===== src/rtl/fabric_pkg.sv =====
// Shared definitions for the trit writeback path: trit codes, PT-5 geometry
// and the quantizer FSM state encoding.
package fabric_pkg;
  localparam logic [1:0] TRIT_ZERO = 2'b00;
  localparam logic [1:0] TRIT_POS  = 2'b01;
  localparam logic [1:0] TRIT_NEG  = 2'b10;

  localparam int TRITS_PER_BYTE = 5;
  localparam int BYTES_PER_WORD = 3;
  localparam int TRITS_PER_WORD = TRITS_PER_BYTE * BYTES_PER_WORD;

  typedef enum logic [1:0] {
    ST_IDLE = 2'd0,
    ST_PACK = 2'd1,
    ST_EMIT = 2'd2,
    ST_DONE = 2'd3
  } state_t;
endpackage


===== src/rtl/result_quantizer_if.sv =====
// Valid/ready word port from the quantizer to the SRAM write side.
interface result_quantizer_if #(parameter int ADDR_WIDTH = 12);
  logic                  wb_valid;
  logic                  wb_ready;
  logic [ADDR_WIDTH-1:0] wb_addr;
  logic [23:0]           wb_data;

  modport master (output wb_valid, output wb_addr, output wb_data, input  wb_ready);
  modport slave  (input  wb_valid, input  wb_addr, input  wb_data, output wb_ready);
endinterface


===== src/rtl/pt5_packer.sv =====
// Combinational PT-5 packer: five trit codes to one base-3 byte, digit = trit+1.
module pt5_packer
  import fabric_pkg::*;
(
  input  logic [TRITS_PER_BYTE-1:0][1:0] trits_i,
  output logic [7:0]                     byte_o
);
  logic [7:0] sum, w, d;

  always_comb begin
    sum = '0;
    w   = 8'd1;
    d   = 8'd1;
    for (int j = 0; j < TRITS_PER_BYTE; j++) begin
      case (trits_i[j])
        TRIT_POS: d = 8'd2;
        TRIT_NEG: d = 8'd0;
        default:  d = 8'd1;
      endcase
      sum = sum + d * w;
      w   = w * 8'd3;
    end
  end

  assign byte_o = sum;
endmodule


===== src/rtl/result_quantizer.sv =====
// Snapshot accumulators on start, quantize to trits, pack PT-5 and stream 24-bit words.
// Optional QUANT_STATS_EN adds nz_count, the nonzero-trit count of the last operation.
module result_quantizer
  import fabric_pkg::*;
#(
  parameter int LANES      = 15,
  parameter int ACC_WIDTH  = 32,
  parameter int ADDR_WIDTH = 12
) (
  input  logic                       clk,
  input  logic                       reset_n,
  input  logic                       start,
  input  logic [LANES*ACC_WIDTH-1:0] acc_in,
  input  logic [ACC_WIDTH-1:0]       threshold,
  input  logic [ADDR_WIDTH-1:0]      base_addr,
  result_quantizer_if.master         wb,
  output logic                       busy,
  output logic                       done
`ifdef QUANT_STATS_EN
  ,output logic [15:0]               nz_count
`endif
);
  localparam int WORDS  = (LANES + TRITS_PER_WORD - 1) / TRITS_PER_WORD;
  localparam int NBITS  = WORDS * TRITS_PER_WORD * 2;
  localparam int WIDX_W = (WORDS > 1) ? $clog2(WORDS) : 1;
  localparam int OFF_W  = $clog2(NBITS);

  logic [NBITS-1:0]      qtrit, trit_q, trit_d;
  state_t                state_q, state_d;
  logic [WIDX_W-1:0]     word_q, word_d;
  logic [1:0]            byte_q, byte_d;
  logic [ADDR_WIDTH-1:0] base_q, base_d;
  logic [23:0]           data_q, data_d;
  logic [OFF_W-1:0]      pk_off;
  logic [2*TRITS_PER_BYTE-1:0] pk_trits;
  logic [7:0]            pk_byte;

  // Quantizing at capture time keeps only 2 bits per lane instead of the full accumulator.
  for (genvar i = 0; i < WORDS*TRITS_PER_WORD; i++) begin : g_lane
    if (i < LANES) begin : g_q
      logic signed [ACC_WIDTH:0] a, t;
      assign a = {acc_in[i*ACC_WIDTH + ACC_WIDTH - 1], acc_in[i*ACC_WIDTH +: ACC_WIDTH]};
      assign t = {1'b0, threshold};
      assign qtrit[2*i +: 2] = (a > t) ? TRIT_POS : (a < -t) ? TRIT_NEG : TRIT_ZERO;
    end else begin : g_pad
      assign qtrit[2*i +: 2] = TRIT_ZERO;
    end
  end

  assign pk_off   = OFF_W'(32'(word_q) * 2 * TRITS_PER_WORD + 32'(byte_q) * 2 * TRITS_PER_BYTE);
  assign pk_trits = trit_q[pk_off +: 2*TRITS_PER_BYTE];

  pt5_packer u_pack (.trits_i(pk_trits), .byte_o(pk_byte));

  always_comb begin
    state_d = state_q;
    word_d  = word_q;
    byte_d  = byte_q;
    base_d  = base_q;
    data_d  = data_q;
    trit_d  = trit_q;
    case (state_q)
      ST_IDLE: if (start) begin
        trit_d  = qtrit;
        base_d  = base_addr;
        word_d  = '0;
        byte_d  = '0;
        state_d = ST_PACK;
      end
      ST_PACK: begin
        data_d[{byte_q, 3'b000} +: 8] = pk_byte;
        byte_d = byte_q + 2'd1;
        if (byte_q == 2'd2) begin
          byte_d  = '0;
          state_d = ST_EMIT;
        end
      end
      ST_EMIT: if (wb.wb_ready) begin
        if (word_q == WIDX_W'(WORDS - 1)) state_d = ST_DONE;
        else begin
          word_d  = word_q + 1'b1;
          state_d = ST_PACK;
        end
      end
      default: state_d = ST_IDLE;
    endcase
  end

  always_ff @(posedge clk or negedge reset_n) begin
    if (!reset_n) begin
      state_q <= ST_IDLE;
      word_q  <= '0;
      byte_q  <= '0;
      base_q  <= '0;
      data_q  <= '0;
      trit_q  <= '0;
    end else begin
      state_q <= state_d;
      word_q  <= word_d;
      byte_q  <= byte_d;
      base_q  <= base_d;
      data_q  <= data_d;
      trit_q  <= trit_d;
    end
  end

  assign wb.wb_valid = (state_q == ST_EMIT);
  assign wb.wb_addr  = base_q + ADDR_WIDTH'(word_q);
  assign wb.wb_data  = data_q;
  assign busy        = (state_q != ST_IDLE);
  assign done        = (state_q == ST_DONE);

`ifdef QUANT_STATS_EN
  logic [15:0] nz_q;
  logic [2:0]  pk_nz;

  always_comb begin
    pk_nz = '0;
    for (int j = 0; j < TRITS_PER_BYTE; j++)
      if (pk_trits[2*j +: 2] != TRIT_ZERO) pk_nz = pk_nz + 3'd1;
  end

  always_ff @(posedge clk or negedge reset_n) begin
    if (!reset_n)                            nz_q <= '0;
    else if (state_q == ST_IDLE && start)    nz_q <= '0;
    else if (state_q == ST_PACK)             nz_q <= nz_q + 16'(pk_nz);
  end

  assign nz_count = nz_q;
`endif
endmodule

===== src/flat_wrapper.sv =====
// flat-port wrapper written by rule: the top's interface ports become plain ports
module result_quantizer_flat import fabric_pkg::*;
#(
  parameter int LANES      = 15,
  parameter int ACC_WIDTH  = 32,
  parameter int ADDR_WIDTH = 12
)
  (clk, reset_n, start, acc_in, threshold, base_addr, busy, done, wb_wb_valid, wb_wb_addr, wb_wb_data, wb_wb_ready);
  result_quantizer_if #(.ADDR_WIDTH(ADDR_WIDTH)) wb_i ();
  input  logic clk;
  input  logic reset_n;
  input  logic start;
  input  logic [LANES*ACC_WIDTH-1:0] acc_in;
  input  logic [ACC_WIDTH-1:0] threshold;
  input  logic [ADDR_WIDTH-1:0] base_addr;
  output logic busy;
  output logic done;
  output wire logic [$bits(wb_i.wb_valid)-1:0] wb_wb_valid;
  output wire logic [$bits(wb_i.wb_addr)-1:0] wb_wb_addr;
  output wire logic [$bits(wb_i.wb_data)-1:0] wb_wb_data;
  input wire logic [$bits(wb_i.wb_ready)-1:0] wb_wb_ready;
  assign wb_wb_valid = wb_i.wb_valid;
  assign wb_wb_addr = wb_i.wb_addr;
  assign wb_wb_data = wb_i.wb_data;
  assign wb_i.wb_ready = wb_wb_ready;
  result_quantizer #(.LANES(LANES), .ACC_WIDTH(ACC_WIDTH), .ADDR_WIDTH(ADDR_WIDTH)) u_core (.clk(clk), .reset_n(reset_n), .start(start), .acc_in(acc_in), .threshold(threshold), .base_addr(base_addr), .wb(wb_i), .busy(busy), .done(done));
endmodule

===== config.mk =====
export PLATFORM = ihp-sg13g2
export DESIGN_NAME = result_quantizer_flat
export DESIGN_NICKNAME = d
export VERILOG_FILES = /design/src/rtl/fabric_pkg.sv /design/src/rtl/result_quantizer_if.sv /design/src/rtl/pt5_packer.sv /design/src/rtl/result_quantizer.sv /design/src/flat_wrapper.sv
export SDC_FILE = /design/constraint.sdc
export NUM_CORES = 1
export LEC_CHECK = 0
export BUFFER_PORTS_ARGS = -buffer_cell sg13g2_buf_4
export CAP_MARGIN = 30
export CORE_ASPECT_RATIO = 0.6
export CORE_MARGIN = 20
export CORE_UTILIZATION = 30
export DETAILED_ROUTE_END_ITERATION = 7
export PLACE_DENSITY = 0.43
export SLEW_MARGIN = 20
export SYNTH_ARGS = -nofsm -noshare
export SYNTH_HDL_FRONTEND = slang
export SYNTH_SLANG_ARGS = --single-unit

===== constraint.sdc =====
create_clock -name clk -period 3.3 [get_ports clk]
set_clock_uncertainty 0.2 [all_clocks]
set_input_delay 0.165 -clock clk [delete_from_list [all_inputs] [get_ports clk]]
set_output_delay 0.165 -clock clk [all_outputs]
set_load 0.03 [all_outputs]

==> results.json, run 1 <==
{
  "dp_hpwl_um": 205000,
  "relSlewSlack": 0.760,
  "fp-row-count": 80,
  "ys_ff_latch": 70,
  "syn-instance-count": 4748,
  "synth-xor-area-share": 0.106,
  "timing.hold.ws_ns": 0.0118,
  "synthSimpleGateAreaFrac": 0.339,
  "end_kind": "flop",
  "die_h_um": 348,
  "cp.required_ns": 3.18,
  "synthTopCellsByArea": "o21ai_1 (12%), buf_1 (9.3%), a21oi_1 (7.3%), dfrbpq_1 (7.2%), nor2_1 (6.8%)",
  "finalHoldViolCount": 0,
  "place.gp.congestion": 0.629,
  "nWellTaps": 0,
  "drtIter0Drc": 2719,
  "grt_pass1_vias": 35100,
  "initial_utilization": 0.305,
  "post-place-ws_ns": -0.0970,
  "fin_cells": 5226,
  "grt_overflow": 0,
  "syn2layout_area_growth_pct": 17.9,
  "path_clk_slew_ns": 0.03,
  "final_layout_size_suffix_gt1_frac": 0.139,
  "via_per_inst": 6.84,
  "post_drt_wl_per_cell_um": 43.9,
  "die_w_um": 553,
  "syn_area_sq_mm": 0.0473,
  "yosysTopAreaCellShare": 0.119,
  "yosysTopAreaCell": "o21ai_1",
  "worstSetupPathType": "input pin to flop",
  "fmax_ghz": 0.314,
  "die_area_sq_mm": 0.192,
  "synth-seq-area-share": 0.0725,
  "tns_ns": 0,
  "max-clock-path-buffers": 2,
  "crit_family": "simple AND/OR/NAND/NOR gates",
  "antenna_left": 0,
  "wl_um": 229000,
  "place_inst": 5178,
  "drtPass1Iterations": 5,
  "max_cap_viol_count": 0,
  "finalWorstSetupSlack_ns": 0.112,
  "cp_max_fo": 7,
  "cp_num_buf_inv": 7,
  "clockRootBuffer": "buf_16",
  "slowest_stage": "nand4_1",
  "clock_sinks": 70,
  "io_buffers": 566,
  "cts_tree": "built",
  "violations": "max-fanout violations",
  "setup.worst_path.start_class": "input pin",
  "grt_usage": 0.147,
  "period_needed_ns": 3.19,
  "setup_viol": 0,
  "vias": 35700,
  "postSynthAreaPerCell_sq_um": 9.97,
  "hp-class": "input pin to flop",
  "synth_compound_area_frac": 0.312,
  "diodes": 0,
  "finalMaxSlewViolations": 0,
  "clock_latency_ns": 0.23,
  "nets": 5746,
  "grt_max_degree": 17,
  "grt_pass1_wl_um": 309000,
  "grt_setup_unrepaired": "false",
  "coreArea_sq_mm": 0.155,
  "p_leak_nw": 6400,
  "worstPathCellList": "buf_4, nor4_2, and4_1, nand3_1, buf_2, buf_2, or4_1, buf_4, nor4_2, buf_8, nand2_2, nor3_1, buf_2, nor3_1, nor4_1, nand4_1, buf_4, or3_1, o21ai_1",
  "yosys-top-cells-count": "o21ai_1 (621), buf_1 (606), nor2_1 (442), nand2_1 (416), a21oi_1 (383)",
  "yosysWarnings": 1,
  "power-per-cell-area_mw_per_mm2": 160,
  "synth_ff_type": "dfrbpq_1",
  "arrival_ns": 3.07,
  "fin_crit_sh": 0.966,
  "synthesis.nets": 5276,
  "critPathMaxStageDelay_ns": 0.30,
  "yosysMostFrequentCell": "o21ai_1",
  "numCtsBuffers": 17,
  "synth_mux_area_frac": 0.0211,
  "fanout_violations": 1,
  "synth_comb_area_leader": "simple AND/OR/NAND/NOR gates",
  "htreeDepth": 4,
  "grt_antenna_before_repair": 0,
  "synth_cell_type_count": 34,
  "status": "finished with violations",
  "worst_slew_pin_slew_ns": 0.601,
  "final_core_util": 0.360,
  "vdd_drop_max_mv": 18.5,
  "drc": 0,
  "io_pins": 567
}
[registers in the layout, summed over array words and instances, names as in the netlist]
signal and flops:
u_core.byte_q 2, u_core.wb.wb_data 24, u_core.state_q 2, u_core.trit_q 30, u_core.base_q 12
[cells in the final DEF, fill, tap and decap left out, drive strengths merged, types with 146 or more instances in the layout]
cell type,count
inv,251
nor3,146
buf,1179
xnor2,210
nand2,417
o21ai,621
nand3,160
nor2,445
a22oi,219
a21oi,386
a221oi,148
[routing by layer]
layer	wire, um	vias to the layer above	part of all wire	GRT usage
Metal5	2110	-	0.0092	0.00298
Metal4	11200	116	0.049	0.00553
Metal3	121000	1444	0.53	0.287
Metal2	95600	16900	0.42	0.292
Metal1	-	17200	-	-
[timing repair]
item	CTS	global route
resized for setup	0	3
setup endpoints to repair	0	10
hold buffers	17	0
setup buffers	0	4
endpoints found under the hold margin	17	0
[layout make-up]
cell class                      count  area, sq um
Clock buffer                       17          771
Inverter                          241         1310
Clock inverter                     10         54.4
Timing Repair Buffer             1179        13400
Sequential cell                    70         3430
Fill cell                       10800        99200
Multi-Input combinational cell   3709        36900
[worst reg2reg max path: stages, from the launching register on]
cell      delay [ns]
dfrbpq_1        0.30
buf_1           0.19
mux2_1          0.21
a22oi_1         0.20
xor2_1          0.27
xnor2_1         0.25
xnor2_1         0.19
a22oi_1         0.10
or3_1           0.16
and4_1          0.10
a22oi_1         0.18
o21ai_1         0.14
a21oi_2         0.12
xor2_1          0.20
a21oi_1         0.10
[stage by stage]
step	total power, mW	cell area (sq um)
final	8.95	55800
after global routing	9.52	55800
after CTS	8.87	55800
after detailed placement	7.73	54700
after global placement	7.75	54700
after floorplan	5.81	47300
[power by group]
part | switching [mW] | internal, mW | total, mW
Clock | 0.344 | 0.751 | 1.10
Sequential | 0.177 | 1.74 | 1.92
Combinational | 3.50 | 2.43 | 5.93
Total | 4.02 | 4.92 | 8.95
[final timing paths]
kind | start | to | slack (ns) | cells after the start
min in group asynchronous | reset_n | u_core.byte_q[1] | 0.32 | 2
hold reg to reg | u_core.wb.wb_data[22] | u_core.wb.wb_data[22] | 0.09 | 2
hold / removal | acc_in[383] | u_core.trit_q[22] | 0.01 | 3
max in group asynchronous | reset_n | u_core.base_q[8] | 1.85 | 5
setup reg to reg | u_core.byte_q[1] | u_core.wb.wb_data[13] | 0.28 | 14
setup / recovery | threshold[2] | u_core.trit_q[25] | 0.11 | 19
[cells by family (layout without fill, tap and decap cells)]
group                  after synthesis  in the layout
AND/OR/NAND/NOR                   1848           1848
AO/OA/AOI/OAI                     1460           1460
buffers and inverters              969           1447
XOR/XNOR                           346            346
flip-flops                          70             70
multiplexers                        55             55
No activity file was read; power rests on OpenSTA's default activity.
==> run 2, diff against run 1 <==
--- a/config.mk
+++ b/config.mk
@@ -13,5 +13,6 @@
 export DETAILED_ROUTE_END_ITERATION = 7
 export PLACE_DENSITY = 0.43
-export SLEW_MARGIN = 20
+export SETUP_SLACK_MARGIN = 0.15
+export SLEW_MARGIN = 15
 export SYNTH_ARGS = -nofsm -noshare
 export SYNTH_HDL_FRONTEND = slang
==> constraint.sdc (replaced) <==
create_clock -name clk -period 3.3 [get_ports clk]
set_clock_uncertainty 0.2 [all_clocks]
set_input_delay 0.66 -clock clk [delete_from_list [all_inputs] [get_ports clk]]
set_output_delay 0.66 -clock clk [all_outputs]
set_load 0.03 [all_outputs]
==> run 2 against run 1 <==
Net effect: the run ends with max-fanout violations, negative setup slack unresolved; critical path type unchanged; clock power hardly changed; combinational power is 4.0% higher; largest power group unchanged; die area stayed put; sequential power hardly changed; largest cell class unchanged.
==> results.json, run 2 (synthesized netlist as in run 1, its figures left out) <==
{
  "status": "finished with violations",
  "violations": "max-fanout violations, negative setup slack",
  "fin_cells": 5580,
  "place_inst": 5465,
  "metal2_length_um": 97300,
  "path_clk_slew_ns": 0.03,
  "wl_metal3_um": 123000,
  "numCtsBuffers": 17,
  "drc": 0,
  "worstPathCellList": "buf_16, nor4_2, buf_2, and4_2, nand3_1, buf_4, or4_1, buf_8, buf_8, nor3_2, buf_2, buf_1, buf_2, nor2_2, o21ai_1, a221oi_1, buf_1, a22oi_1, and2_2, a221oi_1, o21ai_1, a221oi_1",
  "wl_um": 234000,
  "diodes": 0,
  "largest_register_ff_count": 30,
  "cts_hold_buf": 0,
  "fin_crit_sh": 1.08,
  "coreArea_sq_mm": 0.155,
  "nWellTaps": 0,
  "post_drt_wl_per_cell_um": 42.0,
  "crit_family": "simple AND/OR/NAND/NOR gates",
  "io_pins": 567,
  "period_needed_ns": 3.57,
  "fanout_violations": 1,
  "grt_max_degree": 17,
  "clockRootBuffer": "buf_16",
  "relSlewSlack": 0.792,
  "grt_usage": 0.151,
  "nFillCells": 10700,
  "end_kind": "flop",
  "grt_antenna_before_repair": 0,
  "vias": 36900,
  "layout_common_cells": "buf_4 (626), o21ai_1 (621), buf_1 (601)",
  "antenna_left": 0,
  "max_cap_viol_count": 0,
  "p_leak_nw": 6170,
  "grt_overflow": 0,
  "r2r_slack_ns": 0.39,
  "critPathMaxStageDelay_ns": 0.27,
  "power-per-cell-area_mw_per_mm2": 151,
  "post-place-ws_ns": -0.705,
  "grt_setup_unrepaired": "true",
  "fmax_ghz": 0.280,
  "initial_utilization": 0.305,
  "p_total_mw": 9.16,
  "die_w_um": 553,
  "die_h_um": 348,
  "hp-class": "flop to flop",
  "cts_tree": "built",
  "worstSetupPathType": "input pin to flop",
  "slowest_stage": "o21ai_1",
  "layout_commonest_cell": "buf_4",
  "finalHoldViolCount": 0,
  "clock_latency_ns": 0.22,
  "finalWorstSetupSlack_ns": -0.273,
  "drtPass1Iterations": 5,
  "largest-register": "u_core.trit_q",
  "finalMaxSlewViolations": 0,
  "htreeDepth": 4,
  "vdd_drop_max_mv": 7.54,
  "via_per_inst": 6.62,
  "clock_sinks": 70,
  "place.gp.congestion": 0.639,
  "die_area_sq_mm": 0.192,
  "max-clock-path-buffers": 2,
  "cp_max_fo": 5,
  "grt_pass1_wl_um": 317000,
  "fp-row-count": 80,
  "worst_slew_pin_slew_ns": 0.523,
  "io_buffers": 566,
  "drtIter0Drc": 2666,
  "nets": 6100,
  "dp_hpwl_um": 209000,
  "cp_num_buf_inv": 9,
  "min_from": "u_core.trit_q[12]",
  "r2r-start": "u_core.byte_q[1]",
  "final_layout_size_suffix_gt1_frac": 0.184,
  "cp.required_ns": 3.17,
  "syn2layout_area_growth_pct": 28.1,
  "grt_pass1_vias": 36400,
  "setup_viol": 15,
  "arrival_ns": 3.45,
  "wl_metal4_um": 10500,
  "crit_start": "threshold[2]",
  "setup.worst_path.start_class": "input pin"
}
run 2: routing by layer:
metal | part of all wire | track usage | vias to the layer above
Metal5 | 0.016 | 0.00704 | -
Metal4 | 0.045 | 0.00414 | 115
Metal3 | 0.52 | 0.293 | 1474
Metal2 | 0.42 | 0.296 | 17400
Metal1 | - | - | 18000
run 2: metrics by stage:
step	util	cell area [sq um]	hold WS (ns)	setup TNS, ns
2_1_floorplan	-	47300	0.0603	0
3_3_place_gp	0.373	57900	0.0715	-6.42
3_5_place_dp	0.373	57900	0.0744	-6.85
4_1_cts	0.386	59800	0.0813	-2.24
5_1_grt	0.391	60600	0.103	-4.12
6_report	0.391	60600	0.0781	-2.56
run 2: worst register-to-register path: stages (launching register included):
cell and delay [ns]:
dfrbpq_2 0.26, buf_4 0.17, mux2_1 0.18, mux2_1 0.21
nor2_2 0.16, xnor2_1 0.17, xnor2_1 0.13, xnor2_1 0.18
mux2_1 0.21, a21o_1 0.13, a22oi_1 0.19, o21ai_1 0.15
a21oi_2 0.12, xor2_1 0.20, a21oi_1 0.11
run 2: worst paths after layout:
check | endpoint | cells after the start
hold / removal | u_core.trit_q[12] | 2
setup reg to reg | u_core.wb.wb_data[5] | 14
min in group asynchronous | u_core.trit_q[11] | 1
hold reg to reg | u_core.trit_q[12] | 2
setup / recovery | u_core.trit_q[1] | 22
max in group asynchronous | u_core.wb.wb_data[21] | 4
run 2: where the power goes:
part	total [mW]	switching (mW)	internal [mW]
Clock	1.09	0.329	0.751
Combinational	6.17	3.54	2.63
Sequential	1.91	0.169	1.74
Total	9.16	4.04	5.12
run 2: timing repair:
action                     in CTS  in global routing
gates resized for setup       104                105
pin swaps                      61                 92
setup endpoints to repair      18                 38
setup buffers                  55                 33
run 2: cell type report:
class                      instances  area, sq um  area share
timing repair buffer            1533        17800       0.294
clock inverter                    10         54.4    0.000898
clock buffer                      17          771      0.0127
inverter                         241         1310      0.0217
sequential                        70         3430      0.0566
multi-input combinational       3709        37200       0.614
